<file path="src/rtl/rom_access_arbiter_if.sv">
// Fetch and debug read-request bundle for the shared instruction ROM port.
// master = requester side, slave = arbiter side.
interface rom_access_arbiter_if;
    logic        f_req;
    logic [31:0] f_addr;
    logic        f_ack;
    logic [31:0] f_rdata;
    logic        f_err;
    logic        d_req;
    logic [31:0] d_addr;
    logic        d_ack;
    logic [31:0] d_rdata;
    logic        d_err;

    modport master (
        output f_req, f_addr, d_req, d_addr,
        input  f_ack, f_rdata, f_err, d_ack, d_rdata, d_err
    );

    modport slave (
        input  f_req, f_addr, d_req, d_addr,
        output f_ack, f_rdata, f_err, d_ack, d_rdata, d_err
    );
endinterface

</file>
<file path="src/rtl/rom_access_arbiter.sv">
// Round-robin arbiter sharing the combinational rom32 read port between
// the fetch and debug requesters; registered address, data and ack pulse.
module rom_access_arbiter #(
    parameter logic [24:0] BASE_ADDRESS = 25'd0,
    parameter int          CNT_W        = 16
) (
    input  logic                 clk,
    input  logic                 reset,
    rom_access_arbiter_if.slave  bus,
    output logic [31:0]          rom_addr,
    input  logic [31:0]          rom_data,
    output logic                 busy,
    output logic [CNT_W-1:0]     n_reads,
    output logic [CNT_W-1:0]     n_errs
);

    typedef enum logic [1:0] {
        S_IDLE,
        S_READ,
        S_ACK
    } state_t;

    state_t r_state;
    state_t w_next;

    logic        r_last_dbg;
    logic        r_win_dbg;
    logic        r_err_pend;
    logic [31:0] r_rom_addr;
    logic        r_f_ack;
    logic        r_d_ack;
    logic        r_f_err;
    logic        r_d_err;
    logic [31:0] r_f_rdata;
    logic [31:0] r_d_rdata;
    logic [CNT_W-1:0] r_n_reads;
    logic [CNT_W-1:0] r_n_errs;

    logic        w_any;
    logic        w_pick_dbg;
    logic [31:0] w_sel_addr;
    logic        w_addr_err;
    logic [31:0] w_rdata;
    logic        w_grant;
    logic        w_load;
    logic        w_done;

    // On a tie the port that did not win last time is served
    assign w_any      = bus.f_req | bus.d_req;
    assign w_pick_dbg = bus.d_req & (~bus.f_req | ~r_last_dbg);
    assign w_sel_addr = w_pick_dbg ? bus.d_addr : bus.f_addr;
    assign w_addr_err = (w_sel_addr[1:0] != 2'b00)
                      | (w_sel_addr[31:7] != BASE_ADDRESS);
    assign w_rdata    = r_err_pend ? 32'h0 : rom_data;

    always_comb begin
        w_next  = r_state;
        w_grant = 1'b0;
        w_load  = 1'b0;
        w_done  = 1'b0;
        unique case (r_state)
            S_IDLE: begin
                if (w_any) begin
                    w_next  = S_READ;
                    w_grant = 1'b1;
                end
            end
            S_READ: begin
                w_next = S_ACK;
                w_load = 1'b1;
            end
            S_ACK: begin
                w_next = S_IDLE;
                w_done = 1'b1;
            end
            default: begin
                w_next = S_IDLE;
            end
        endcase
    end

    always_ff @(posedge clk or posedge reset) begin
        if (reset) begin
            r_state <= S_IDLE;
        end else begin
            r_state <= w_next;
        end
    end

    always_ff @(posedge clk or posedge reset) begin
        if (reset) begin
            r_rom_addr <= 32'h0;
            r_last_dbg <= 1'b1;
            r_win_dbg  <= 1'b0;
            r_err_pend <= 1'b0;
        end else if (w_grant) begin
            r_rom_addr <= w_sel_addr;
            r_last_dbg <= w_pick_dbg;
            r_win_dbg  <= w_pick_dbg;
            r_err_pend <= w_addr_err;
        end
    end

    // Acks are single-cycle; data and err persist until the port's next ack
    always_ff @(posedge clk or posedge reset) begin
        if (reset) begin
            r_f_ack   <= 1'b0;
            r_d_ack   <= 1'b0;
            r_f_err   <= 1'b0;
            r_d_err   <= 1'b0;
            r_f_rdata <= 32'h0;
            r_d_rdata <= 32'h0;
        end else begin
            r_f_ack <= w_load & ~r_win_dbg;
            r_d_ack <= w_load & r_win_dbg;
            if (w_load && !r_win_dbg) begin
                r_f_rdata <= w_rdata;
                r_f_err   <= r_err_pend;
            end
            if (w_load && r_win_dbg) begin
                r_d_rdata <= w_rdata;
                r_d_err   <= r_err_pend;
            end
        end
    end

    always_ff @(posedge clk or posedge reset) begin
        if (reset) begin
            r_n_reads <= '0;
            r_n_errs  <= '0;
        end else if (w_done) begin
            if (r_n_reads != '1) begin
                r_n_reads <= r_n_reads + 1'b1;
            end
            if (r_err_pend && (r_n_errs != '1)) begin
                r_n_errs <= r_n_errs + 1'b1;
            end
        end
    end

    assign rom_addr    = r_rom_addr;
    assign busy        = (r_state != S_IDLE);
    assign n_reads     = r_n_reads;
    assign n_errs      = r_n_errs;
    assign bus.f_ack   = r_f_ack;
    assign bus.f_rdata = r_f_rdata;
    assign bus.f_err   = r_f_err;
    assign bus.d_ack   = r_d_ack;
    assign bus.d_rdata = r_d_rdata;
    assign bus.d_err   = r_d_err;

endmodule
</file>
<file path="src/flat_wrapper.sv">
// flat-port wrapper written by rule: the top's interface ports become plain ports
module rom_access_arbiter_flat 
#(
    parameter logic [24:0] BASE_ADDRESS = 25'd0,
    parameter int          CNT_W        = 16
)
  (clk, reset, rom_addr, rom_data, busy, n_reads, n_errs, bus_f_req, bus_f_addr, bus_d_req, bus_d_addr, bus_f_ack, bus_f_rdata, bus_f_err, bus_d_ack, bus_d_rdata, bus_d_err);
  rom_access_arbiter_if bus_i ();
  input  logic clk;
  input  logic reset;
  output logic [31:0] rom_addr;
  input  logic [31:0] rom_data;
  output logic busy;
  output logic [CNT_W-1:0] n_reads;
  output logic [CNT_W-1:0] n_errs;
  input wire logic [$bits(bus_i.f_req)-1:0] bus_f_req;
  input wire logic [$bits(bus_i.f_addr)-1:0] bus_f_addr;
  input wire logic [$bits(bus_i.d_req)-1:0] bus_d_req;
  input wire logic [$bits(bus_i.d_addr)-1:0] bus_d_addr;
  output wire logic [$bits(bus_i.f_ack)-1:0] bus_f_ack;
  output wire logic [$bits(bus_i.f_rdata)-1:0] bus_f_rdata;
  output wire logic [$bits(bus_i.f_err)-1:0] bus_f_err;
  output wire logic [$bits(bus_i.d_ack)-1:0] bus_d_ack;
  output wire logic [$bits(bus_i.d_rdata)-1:0] bus_d_rdata;
  output wire logic [$bits(bus_i.d_err)-1:0] bus_d_err;
  assign bus_i.f_req = bus_f_req;
  assign bus_i.f_addr = bus_f_addr;
  assign bus_i.d_req = bus_d_req;
  assign bus_i.d_addr = bus_d_addr;
  assign bus_f_ack = bus_i.f_ack;
  assign bus_f_rdata = bus_i.f_rdata;
  assign bus_f_err = bus_i.f_err;
  assign bus_d_ack = bus_i.d_ack;
  assign bus_d_rdata = bus_i.d_rdata;
  assign bus_d_err = bus_i.d_err;
  rom_access_arbiter #(.BASE_ADDRESS(BASE_ADDRESS), .CNT_W(CNT_W)) u_core (.clk(clk), .reset(reset), .bus(bus_i), .rom_addr(rom_addr), .rom_data(rom_data), .busy(busy), .n_reads(n_reads), .n_errs(n_errs));
endmodule
</file>
<file path="config.mk">
export PLATFORM = ihp-sg13g2
export DESIGN_NAME = rom_access_arbiter_flat
export DESIGN_NICKNAME = d
export VERILOG_FILES = /design/src/rtl/rom_access_arbiter_if.sv /design/src/rtl/rom_access_arbiter.sv /design/src/flat_wrapper.sv
export SDC_FILE = /design/constraint.sdc
export NUM_CORES = 1
export LEC_CHECK = 0
export BUFFER_PORTS_ARGS = -buffer_cell sg13g2_buf_4
export CAP_MARGIN = 0
export CORE_MARGIN = 35
export CORE_UTILIZATION = 52
export CTS_BUF_LIST = sg13g2_buf_8
export CTS_CLUSTER_DIAMETER = 120
export DETAILED_ROUTE_END_ITERATION = 6
export GPL_TIMING_DRIVEN = 0
export HOLD_SLACK_MARGIN = 0.05
export PLACE_DENSITY = 0.84
export SLEW_MARGIN = 25
export SYNTH_ARGS = -nofsm -noshare
export SYNTH_HDL_FRONTEND = slang
export SYNTH_SLANG_ARGS = --single-unit
</file>
<file path="constraint.sdc">
create_clock -name clk -period 3.7 [get_ports clk]
set_clock_uncertainty 0.2 [all_clocks]
set_input_delay 0.37 -clock clk [delete_from_list [all_inputs] [get_ports clk]]
set_output_delay 0.37 -clock clk [all_outputs]
set_load 0.1 [all_outputs]
</file>
* Word level (Yosys, flattened, before mapping)
Cells that the tools add are included.
** Storage, ports and cells
- Bits in registers :: 137
- Output and inout port bits :: 133
- Input port bits :: 100
** Operators by class
- Add/subtract/negate cells :: 2
- Bitwise logic cells :: 9
- Eq/ne operators :: 5
- Multiplexer cells :: 8
- Reduce and logical (&&, ||, !) cells :: 10
** Operators by type and width (number)
- $mux W32 :: 2
- $add A16 B1 Y16 const B :: 2
- $ne A16 B16 Y1 const B :: 2
- $reduce_bool A25 Y1 :: 1
- $mux W1 :: 4
- $pmux W2 S2 :: 1
- $reduce_and A2 Y1 :: 2
- $reduce_bool A2 Y1 :: 2
- $and A1 B1 Y1 :: 3
- $logic_and A1 B1 Y1 :: 3
- $not A1 Y1 :: 3
- $or A1 B1 Y1 :: 3
- $eq A2 B1 Y1 const B :: 1
- $eq A2 B2 Y1 const B :: 1
- $logic_not A2 Y1 :: 1
- $mux W2 :: 1
- $ne A2 B1 Y1 const B :: 1
- $logic_not A1 Y1 :: 1

* Logic depth before layout (Yosys ltp)
Gate-level depths: netlist of run 1.
- Word-level depth :: 6
- Gate-level depth with buffers :: 7
- Mapped depth without buffers :: 5

* Worst setup path before layout of run 1
Ideal clock, no wire load.
- Path kind :: reg-to-reg
- Start point :: register u_core.r_n_reads[0] (netlist: u_core.n_reads[0])
- End point :: register u_core.r_n_reads[13] (netlist: u_core.n_reads[13])
- Buffers on the path :: 1
- Data required time :: 3.362 ns
- Cell stages (with the launch flop) :: 7
- Setup slack :: 1.981 ns
- Setup time :: 0.138 ns
- Arrival :: 1.381 ns
- Cells stage by stage :: dfrbpq_1 -> nand4_1 -> nor3_2 -> and4_1 -> buf_1 -> nand3_1 -> xnor2_1
** On the way
- Longest elaborated chain between the ends :: 2
- Elaborated cells between the ends (all ways) :: 3
** RTL lines
- start: declaration :: RTL line rom_access_arbiter.sv:36 : logic [CNT_W-1:0] r_n_reads;
- start signal: assignment :: RTL line rom_access_arbiter.sv:133 : r_n_reads <= r_n_reads + 1'b1;
- branches (longest 2 deep; another with $add A16 B1 Y16)
Parallel ways; which one is timed is not known.
A chain may end at the register's enable or synchronous reset.

* Worst setup path in the final report of run 1
- Start point :: register u_core.r_last_dbg
- End point :: register u_core.r_err_pend
** On the way
- Longest elaborated chain between the ends :: 6
- Elaborated cells between the ends (all ways) :: 7
** RTL lines
- start: declaration :: RTL line rom_access_arbiter.sv:26 : logic r_last_dbg;
- start signal: assignment :: RTL line rom_access_arbiter.sv:98 : r_last_dbg <= w_pick_dbg;
- $not A1 Y1 (*) :: RTL line rom_access_arbiter.sv:50 : assign w_pick_dbg = bus.d_req & (~bus.f_req | ~r_last_dbg);
- $or A1 B1 Y1 (*) :: RTL line rom_access_arbiter.sv:50
- $and A1 B1 Y1 (*) :: RTL line rom_access_arbiter.sv:50
- $mux W32 (*) :: RTL line rom_access_arbiter.sv:51 : assign w_sel_addr = w_pick_dbg ? bus.d_addr : bus.f_addr;
- $reduce_bool A25 Y1 or $reduce_bool A2 Y1 (tied branches) :: RTL line rom_access_arbiter.sv:53, rom_access_arbiter.sv:52
- $or A1 B1 Y1 (*) :: RTL line rom_access_arbiter.sv:53 : | (w_sel_addr[31:7] != BASE_ADDRESS);
- end signal: assignment :: RTL line rom_access_arbiter.sv:100 : r_err_pend <= w_addr_err;
- end: declaration :: RTL line rom_access_arbiter.sv:28 : logic r_err_pend;
Mark *: on every way between the ends. The rest lies on a longest branch, timed or not.

==> out/metrics.cfg, run 1 <==
[power]
leakagePower_nw = 432
p_per_area_mw_per_mm2 = 384
ir_worst_vdd_uv = 5440

[placement]
gp_congestion = 0.621
pre_cts_slack_ns = 1.88
detailed_place_hpwl_microns = 26100
place_area_sq_mm = 0.0146
numPortBuffers = 232
placedCellCount = 820

[floorplan]
die_y_microns = 215
fp-row-count = 37
io_pins = 233
taps = 0
start_util_pct = 54.0
die_area_sq_mm = 0.0461
die_x_microns = 215
coreArea_sq_mm = 0.0202

[drt]
drtIter0Drc = 380
route.detailed.drc = 0
vias = 5389
drtPass1Iterations = 4
wl_microns = 32200
wl_per_cell_microns = 36.4
wl_metal3_microns = 14200
metal2_length_microns = 17200
final_antenna_net_count = 0
viasPerCell = 6.09
routed-wl-metal4_microns = 868

[critical_path]
cp_max_fo = 8
arrival_ns = 1.58
max_stage_delay_ns = 0.23
path_buf_inv = 3
r2r_cells = 8
path_cells = nand2b_1, and2_1, buf_2, buf_2, buf_1, nand4_1, a21oi_1, a22oi_1
crit_family = buffers and inverters
reg2reg_slack_ns = 2.08
worstPathRequired_ns = 3.66
end_kind = register
r2r_end = u_core.r_err_pend$_DFFE_PP0P_
cpMaxStageDelayCell = buf_1
r2r_start = u_core.r_last_dbg$_DFFE_PP1P_
startpoint_type = register
crit_path_frequent_cell = buf_2
path_class = register to register

[grt]
grt_pass1_vias = 5499
grt_pass1_wl_microns = 45400
antenna_found_initial = 0
grt_max_degree = 17
grt_usage_pct = 9.03
gr-total-overflow = 0

[timing]
finalHoldViolations = 0
fin_crit_ns = 1.62
tns_ns = 0
worst_pin_slew_ns = 0.287
max-slew-margin-rel_pct = 88.5
fmax_ghz = 0.618
rsz0062_at_grt = false
fin_crit_sh_pct = 43.7
layout_setup_ws_ns = 2.08
report.final.slew_viol_count = 0
setup_viol = 0
drv_fanout = 1

[cts]
htreeDepth = 5
cts_sinks = 137
path_clk_slew_ns = 0.03
cts_buffers = 49
root_buffer = buf_8
cts_setup_buffers = 0
tritoncts = done
cts.path.max_buffers = 3
clk_latency_ns = 0.30

[cells_and_area]
area_delta_synth_final_pct = 46.0
nets = 978
antennaDiodeCount = 0
drive_gt1_share_pct = 33.2
fin_util_pct = 78.8
fillers = 719
final_area_sq_mm = 0.0159
final_cells = 885

[synthesis]
synth_seq_cells = 137
synth.yosys.warnings = 1
synth.yosys.seq_area_share_pct = 61.5
synth_cell_type_count = 27
synth_cells = 542
syn_area_sq_mm = 0.0109
synth_area_per_cell_sq_um = 20.1
synth_fp_nets = 642

[run]
drv_cap = 0

[hold_path]
holdPathStages = 3
hold_path.class = primary input to register
hold_path_end = u_core.bus.f_rdata[28]$_DFFE_PP0P_
holdCritStartpoint = rom_data[28]

[status]
violations = max-fanout violations
run_status = finished with violations

## cell families after synthesis
kind of cell	share of synthesized area [%]
and+or+nand+nor	15.0
xor gates and xnor gates	2.40
muxes	11.5
AOI/OAI and AO/OA	7.25
buffers and inverters	2.38
DFF	61.5
## worst reg2reg max path: stages (launching register included)
cell	delay, ns
dfrbpq_1	0.18
nand2b_1	0.10
and2_1	0.10
buf_2	0.15
buf_2	0.13
buf_1	0.24
nand4_1	0.18
a21oi_1	0.13
a22oi_1	0.08
## power breakdown
group          internal [mW]  switching, mW  total [mW]
clock network          0.974          0.485        1.46
logic                  0.634           1.45        2.08
registers               2.43          0.141        2.57
## Yosys cell counts (all sizes together)
master	count	share of area [%]
nand3	11	0.91
nor4	10	1.0
dfrbpq	137	62
and4	4	0.53
xnor2	11	1.5
a21o	2	0.23
and2	5	0.42
and3	1	0.12
nor3	7	0.72
a22oi	2	0.20
nor2b	6	0.57
nand3b	1	0.12
xor2	7	0.93
a21oi	11	0.91
buf	27	1.9
inv	9	0.45
o21ai	71	5.9
nor2	18	1.2
nand2	113	7.5
or2	2	0.18
nand2b	7	0.58
nand4	11	1.1
mux2	69	11
## cells in the final DEF (no fill, tap or decap), types with 2 or more instances in the layout
cell and count:
buf_8 49, a22oi_1 2, o21ai_1 71, nor3_2 2, nor4_1 10, nor2_1 18
buf_4 232, and2_1 5, nor2b_2 2, dfrbpq_1 137, nand2_1 113, nand2b_1 7
dlygate4sd3_1 7, nor3_1 5, mux2_1 69, nor2b_1 4, buf_1 65, nand3_1 11
inv_1 18, a21o_1 2, xor2_1 7, nand4_1 11, xnor2_1 11, and4_1 4
buf_2 8, a21oi_1 11
## flip-flops by register name, indices dropped and copies added (netlist names), 2 cells and up
signal and cells:
u_core.n_reads 16, u_core.bus.d_rdata 32, u_core.rom_addr 32, u_core.r_state 2, u_core.n_errs 16, u_core.bus.f_rdata 32
## cell type report
| class | count | area (sq um) | share of cell area [%] |
|---|---|---|---|
| flip-flops and latches | 137 | 6710 | 42.1 |
| repair buffers | 285 | 3820 | 24.0 |
| multi-input cells | 369 | 3940 | 24.7 |
| clock buffers | 49 | 1160 | 7.26 |
| plain buffers | 27 | 210 | 1.32 |
| inverters | 9 | 49.0 | 0.308 |
| clock inverters | 9 | 49.0 | 0.308 |
## layer usage
| layer | vias to the layer above | share of wire (%) | GRT usage [%] |
|---|---|---|---|
| Metal4 | 0 | 2.7 | 0 |
| Metal2 | 2601 | 53 | 22.7 |
| Metal5 | - | 0 | 0 |
| Metal3 | 126 | 44 | 14.3 |
| Metal1 | 2662 | - | - |
## how the worst max path moves through the flow
stage / from / endpoint / slack [ns] / depth (start not counted)
floorplan: reset / u_core.bus.d_ack$_DFF_PP0_ / 0.58 / 1
global placement: reset / u_core.bus.d_ack$_DFF_PP0_ / -0.21 / 2
detailed placement: bus_f_req / u_core.rom_addr[0]$_DFFE_PP0P_ / 1.88 / 8
CTS: u_core.r_last_dbg$_DFFE_PP1P_ / u_core.r_err_pend$_DFFE_PP0P_ / 2.08 / 8
global route: u_core.r_last_dbg$_DFFE_PP1P_ / u_core.r_err_pend$_DFFE_PP0P_ / 1.97 / 8
finish: u_core.r_last_dbg$_DFFE_PP1P_ / u_core.r_err_pend$_DFFE_PP0P_ / 2.08 / 8
## what timing repair did
item	CTS	global route
endpoints found under the setup margin	0	0
resized for setup	0	0
endpoints found under the hold margin	2	5
hold buffers	2	5
## stage by stage
stage	hold WS [ns]	power, mW
final	0.0665	6.11
after global routing	0.0503	6.29
after CTS	0.0501	6.12
after detailed placement	0.0786	4.66
after global placement	0.0746	4.60
after floorplan	0.0678	3.99
Note: power is estimated with default switching activity, not from simulation.
==> inputs of run 2 (changes only) <==
==> constraint.sdc (replaced) <==
create_clock -name clk -period 1.57 [get_ports clk]
set_clock_uncertainty 0.2 [all_clocks]
set_input_delay 0.157 -clock clk [delete_from_list [all_inputs] [get_ports clk]]
set_output_delay 0.157 -clock clk [all_outputs]
set_load 0.1 [all_outputs]
==> out/metrics.cfg, run 2 (synthesis results as in run 1) <==
[status]
run_status = finished with violations
violations = max-fanout violations, negative setup slack

[cts]
root_buffer = buf_8
cts_sinks = 137
tritoncts = done
cts.path.max_buffers = 3
cts_buffers = 49
clk_latency_ns = 0.30
path_clk_slew_ns = 0.02
htreeDepth = 5

[drt]
final_antenna_net_count = 0
metal2_length_microns = 21100
route.detailed.drc = 0
wl_microns = 40700
wl_metal3_microns = 16500
viasPerCell = 6.49
drtPass1Iterations = 4
vias = 6401
routed-wl-metal4_microns = 3030
wl_per_cell_microns = 41.2
drtIter0Drc = 549

[grt]
grt_pass1_vias = 6506
grt_max_degree = 17
grt_pass1_wl_microns = 56800
gr-total-overflow = 0
grt_usage_pct = 11.5
antenna_found_initial = 0

[hold_path]
hold_path.class = register to register

[cells_and_area]
layout_common_cells = buf_4 (235), dfrbpq_1 (122), nand2_1 (111)
fillers = 563
final_common_cell = buf_4
area_delta_synth_final_pct = 61.5
antennaDiodeCount = 0
drive_gt1_share_pct = 33.4
multiInputGateArea_sq_mm = 0.00396
final_area_sq_mm = 0.0176
regArea_sq_mm = 0.00674
nets = 1077

[placement]
gp_congestion = 0.619
place_area_sq_mm = 0.0147
numPortBuffers = 232
detailed_place_hpwl_microns = 26600

[timing]
report.final.slew_viol_count = 0
fmax_ghz = 0.629
max-slew-margin-rel_pct = 88.3
layout_setup_ws_ns = -0.0198
tns_ns = -0.0298
setup_viol = 3
finalHoldViolations = 0
fin_crit_sh_pct = 101
hold_ws_ns = 0.0852
rsz0062_at_grt = true
drv_fanout = 1
worst_pin_slew_ns = 0.294
fin_crit_ns = 1.59

[power]
leakagePower_nw = 375
total_power_mw = 14.9
ir_worst_vdd_uv = 11900
p_per_area_mw_per_mm2 = 848

[floorplan]
io_pins = 233
start_util_pct = 54.0
fp-row-count = 37
taps = 0
die_area_sq_mm = 0.0461
die_x_microns = 215
die_y_microns = 215
coreArea_sq_mm = 0.0202

[critical_path]
path_class = primary input to register
crit_family = buffers and inverters
reg2reg_slack_ns = 0.05
arrival_ns = 1.57
startpoint_type = primary input
path_cells = dlygate4sd3_1, buf_4, and2_1, buf_8, mux2_1, dlygate4sd3_1, mux2_1
worstPathRequired_ns = 1.55
cp_max_fo = 8
end_kind = register
max_stage_delay_ns = 0.39
cpMaxStageDelayCell = dlygate4sd3_1
path_buf_inv = 4

[run]
drv_cap = 0

-- run 2: through the flow --
step,util [%],instances,setup WS [ns]
after global placement,70.8,774,0.103
after global routing,87.2,986,-0.00943
after CTS,86.8,983,-0.0125
after floorplan,-,542,0.000705
final,87.2,986,-0.0198
after detailed placement,72.5,822,-0.0374
-- run 2: repair_timing --
item,CTS,global route
endpoints found under the setup margin,37,77
endpoints found under the hold margin,99,0
setup buffers,0,3
gates resized for setup,6,19
pin swaps,0,5
hold buffers,101,0
-- run 2: tightest hold or removal path: cells and delay by family, from the launching register on --
| family | cells | cell delay, ns |
|---|---|---|
| AOI/OAI and AO/OA | 1 | 0.04 |
| and+or+nand+nor | 1 | 0.04 |
| DFF | 1 | 0.17 |
-- run 2: per-layer routing --
metal,share of wire [%],GRT usage [%],vias up
Metal5,0,0,-
Metal4,7.5,1.44,0
Metal3,41,16.1,343
Metal2,52,29.9,3194
Metal1,-,-,2864
-- run 2: cell type report --
class,instances,area share [%]
plain buffers,27,1.29
clock buffers,49,6.56
clock inverters,11,0.340
inverters,9,0.319
multi-input cells,369,22.5
flip-flops and latches,137,38.2
repair buffers,384,30.8
-- run 2: path summary, 6_finish.rpt --
path / startpoint / to / cells after the start
setup / recovery: bus_d_req / u_core.rom_addr[8]$_DFFE_PP0P_ / 7
max in group asynchronous: reset / u_core.r_last_dbg$_DFFE_PP1P_ / 6
hold / removal: u_core.bus.d_rdata[25]$_DFFE_PP0P_ / u_core.bus.d_rdata[25]$_DFFE_PP0P_ / 2
hold reg to reg: u_core.bus.d_rdata[25]$_DFFE_PP0P_ / u_core.bus.d_rdata[25]$_DFFE_PP0P_ / 2
min in group asynchronous: reset / u_core.rom_addr[6]$_DFFE_PP0P_ / 4
setup reg to reg: u_core.r_state[0]$_DFFE_PP0P_ / u_core.bus.d_rdata[12]$_DFFE_PP0P_ / 7
-- run 2: where the power goes --
part	switching [mW]	internal, mW
logic	3.59	1.70
registers	0.394	5.74
clock network	1.21	2.30
total	5.19	9.74
==> inputs of run 3 (changes only) <==
--- a/config.mk
+++ b/config.mk
@@ -8,13 +8,13 @@
 export BUFFER_PORTS_ARGS = -buffer_cell sg13g2_buf_4
 export CAP_MARGIN = 0
 export CORE_MARGIN = 35
-export CORE_UTILIZATION = 52
-export CTS_BUF_LIST = sg13g2_buf_8
+export CORE_UTILIZATION = 51
+export CTS_BUF_LIST = sg13g2_buf_8 sg13g2_buf_16
 export CTS_CLUSTER_DIAMETER = 120
 export DETAILED_ROUTE_END_ITERATION = 6
 export GPL_TIMING_DRIVEN = 0
 export HOLD_SLACK_MARGIN = 0.05
-export PLACE_DENSITY = 0.84
+export PLACE_DENSITY = 0.82
 export SLEW_MARGIN = 25
 export SYNTH_ARGS = -nofsm -noshare
 export SYNTH_HDL_FRONTEND = slang
==> out/metrics.cfg, run 3 (synthesis results as in run 1) <==
[cts]
clk_latency_ns = 0.36
htreeDepth = 5
tritoncts = done
cts_buffers = 49
path_clk_slew_ns = 0.02
cts.path.max_buffers = 3
root_buffer = buf_8
cts_sinks = 137

[critical_path]
r2r_start = u_core.r_state[1]$_DFFE_PP0P_
startpoint = u_core.r_state[1]$_DFFE_PP0P_
end_kind = register
worstPathRequired_ns = 1.60
path_class = register to register
startpoint_type = register
arrival_ns = 1.54
cp_max_fo = 5

[cells_and_area]
final_common_cell = buf_4
area_delta_synth_final_pct = 65.3
final_area_sq_mm = 0.0180
fin_util_pct = 88.4
layout_common_cells = buf_4 (235), dfrbpq_1 (122), nand2_1 (111)
drive_gt1_share_pct = 33.4
antennaDiodeCount = 0
nets = 1079

[drt]
wl_microns = 40000
viasPerCell = 6.45
vias = 6376
route.detailed.drc = 0
wl_per_cell_microns = 40.5
drtIter0Drc = 475
final_antenna_net_count = 0
drtPass1Iterations = 5

[power]
ir_worst_vdd_uv = 7740
p_per_area_mw_per_mm2 = 874
leakagePower_nw = 378

[status]
run_status = finished with violations
violations = max-fanout violations

[timing]
fin_crit_ns = 1.51
finalHoldViolations = 0
setup_viol = 0
worst_pin_slew_ns = 0.333
fin_crit_sh_pct = 96.2
fmax_ghz = 0.662
tns_ns = 0
drv_fanout = 1
max-slew-margin-rel_pct = 86.7
report.final.slew_viol_count = 0

[placement]
detailed_place_hpwl_microns = 26200
place_area_sq_mm = 0.0146
gp_congestion = 0.610
numPortBuffers = 232

[grt]
antenna_found_initial = 0
grt_max_degree = 17
gr-total-overflow = 0
grt_pass1_wl_microns = 56000
grt_usage_pct = 10.8
grt_pass1_vias = 6438

[floorplan]
die_x_microns = 216
start_util_pct = 53.4
die_area_sq_mm = 0.0468
taps = 0
fp-row-count = 37
die_y_microns = 216
io_pins = 233
coreArea_sq_mm = 0.0204

[hold_path]
holdCritStartpoint = u_core.n_errs[2]$_DFFE_PP0P_
hold_path.class = register to register

[run]
drv_cap = 0

## run 3: power by group
| group | internal (mW) | total [mW] | switching [mW] |
|---|---|---|---|
| registers | 5.74 | 6.12 | 0.372 |
| clock network | 3.04 | 4.37 | 1.33 |
| logic | 1.71 | 5.28 | 3.57 |
## run 3: what timing repair did
item                                   4_1_cts  5_1_grt
pin swaps                                    0        5
endpoints found under the hold margin      101        0
hold buffers                               105        0
setup buffers                                0        2
setup endpoints to repair                    1       80
resized for setup                            1       26
## run 3: metrics by stage
step | hold WS [ns] | instances | worst slack (ns) | power (mW)
2_1_floorplan | 0.0678 | 542 | 0.000705 | 9.40
4_1_cts | 0.0869 | 986 | 0.000163 | 15.5
5_1_grt | 0.102 | 988 | -0.0188 | 16.2
6_report | 0.0868 | 988 | 0.0600 | 15.8
3_3_place_gp | 0.0741 | 774 | 0.0972 | 10.8
3_5_place_dp | 0.0797 | 821 | 0.000623 | 11.0
## run 3: per-layer routing
| layer | vias to the layer above | track usage (%) | wire (microns) |
|---|---|---|---|
| Metal1 | 2871 | - | - |
| Metal2 | 3172 | 27.8 | 21000 |
| Metal5 | - | 0 | 1 |
| Metal4 | 2 | 1.30 | 2860 |
| Metal3 | 331 | 15.5 | 16200 |
## run 3: layout make-up
cell class                      count  area [sq um]
Fill cell                         532          2380
Sequential cell                   137          6740
Buffer                             27           230
Clock inverter                     11          59.9
Timing Repair Buffer              386          5480
Clock buffer                       49          1500
Multi-Input combinational cell    369          3960
Inverter                            9          56.2
## run 3: final timing paths
path                       slack [ns]  depth (start not counted)                             end
setup / recovery                 0.06                          5   u_core.r_last_dbg$_DFFE_PP1P_
hold reg to reg                  0.09                          1    u_core.n_errs[2]$_DFFE_PP0P_
min in group asynchronous        0.36                          4    u_core.n_errs[7]$_DFFE_PP0P_
hold / removal                   0.09                          1    u_core.n_errs[2]$_DFFE_PP0P_
setup reg to reg                 0.06                          5   u_core.r_last_dbg$_DFFE_PP1P_
max in group asynchronous        0.10                          7  u_core.rom_addr[8]$_DFFE_PP0P_
## run 3: critical path: stages (launching register included)
cell and delay [ns]:
dfrbpq_1 0.20, nor2_1 0.15, inv_1 0.15, o21ai_1 0.16, o21ai_1 0.10, dlygate4sd3_1 0.41
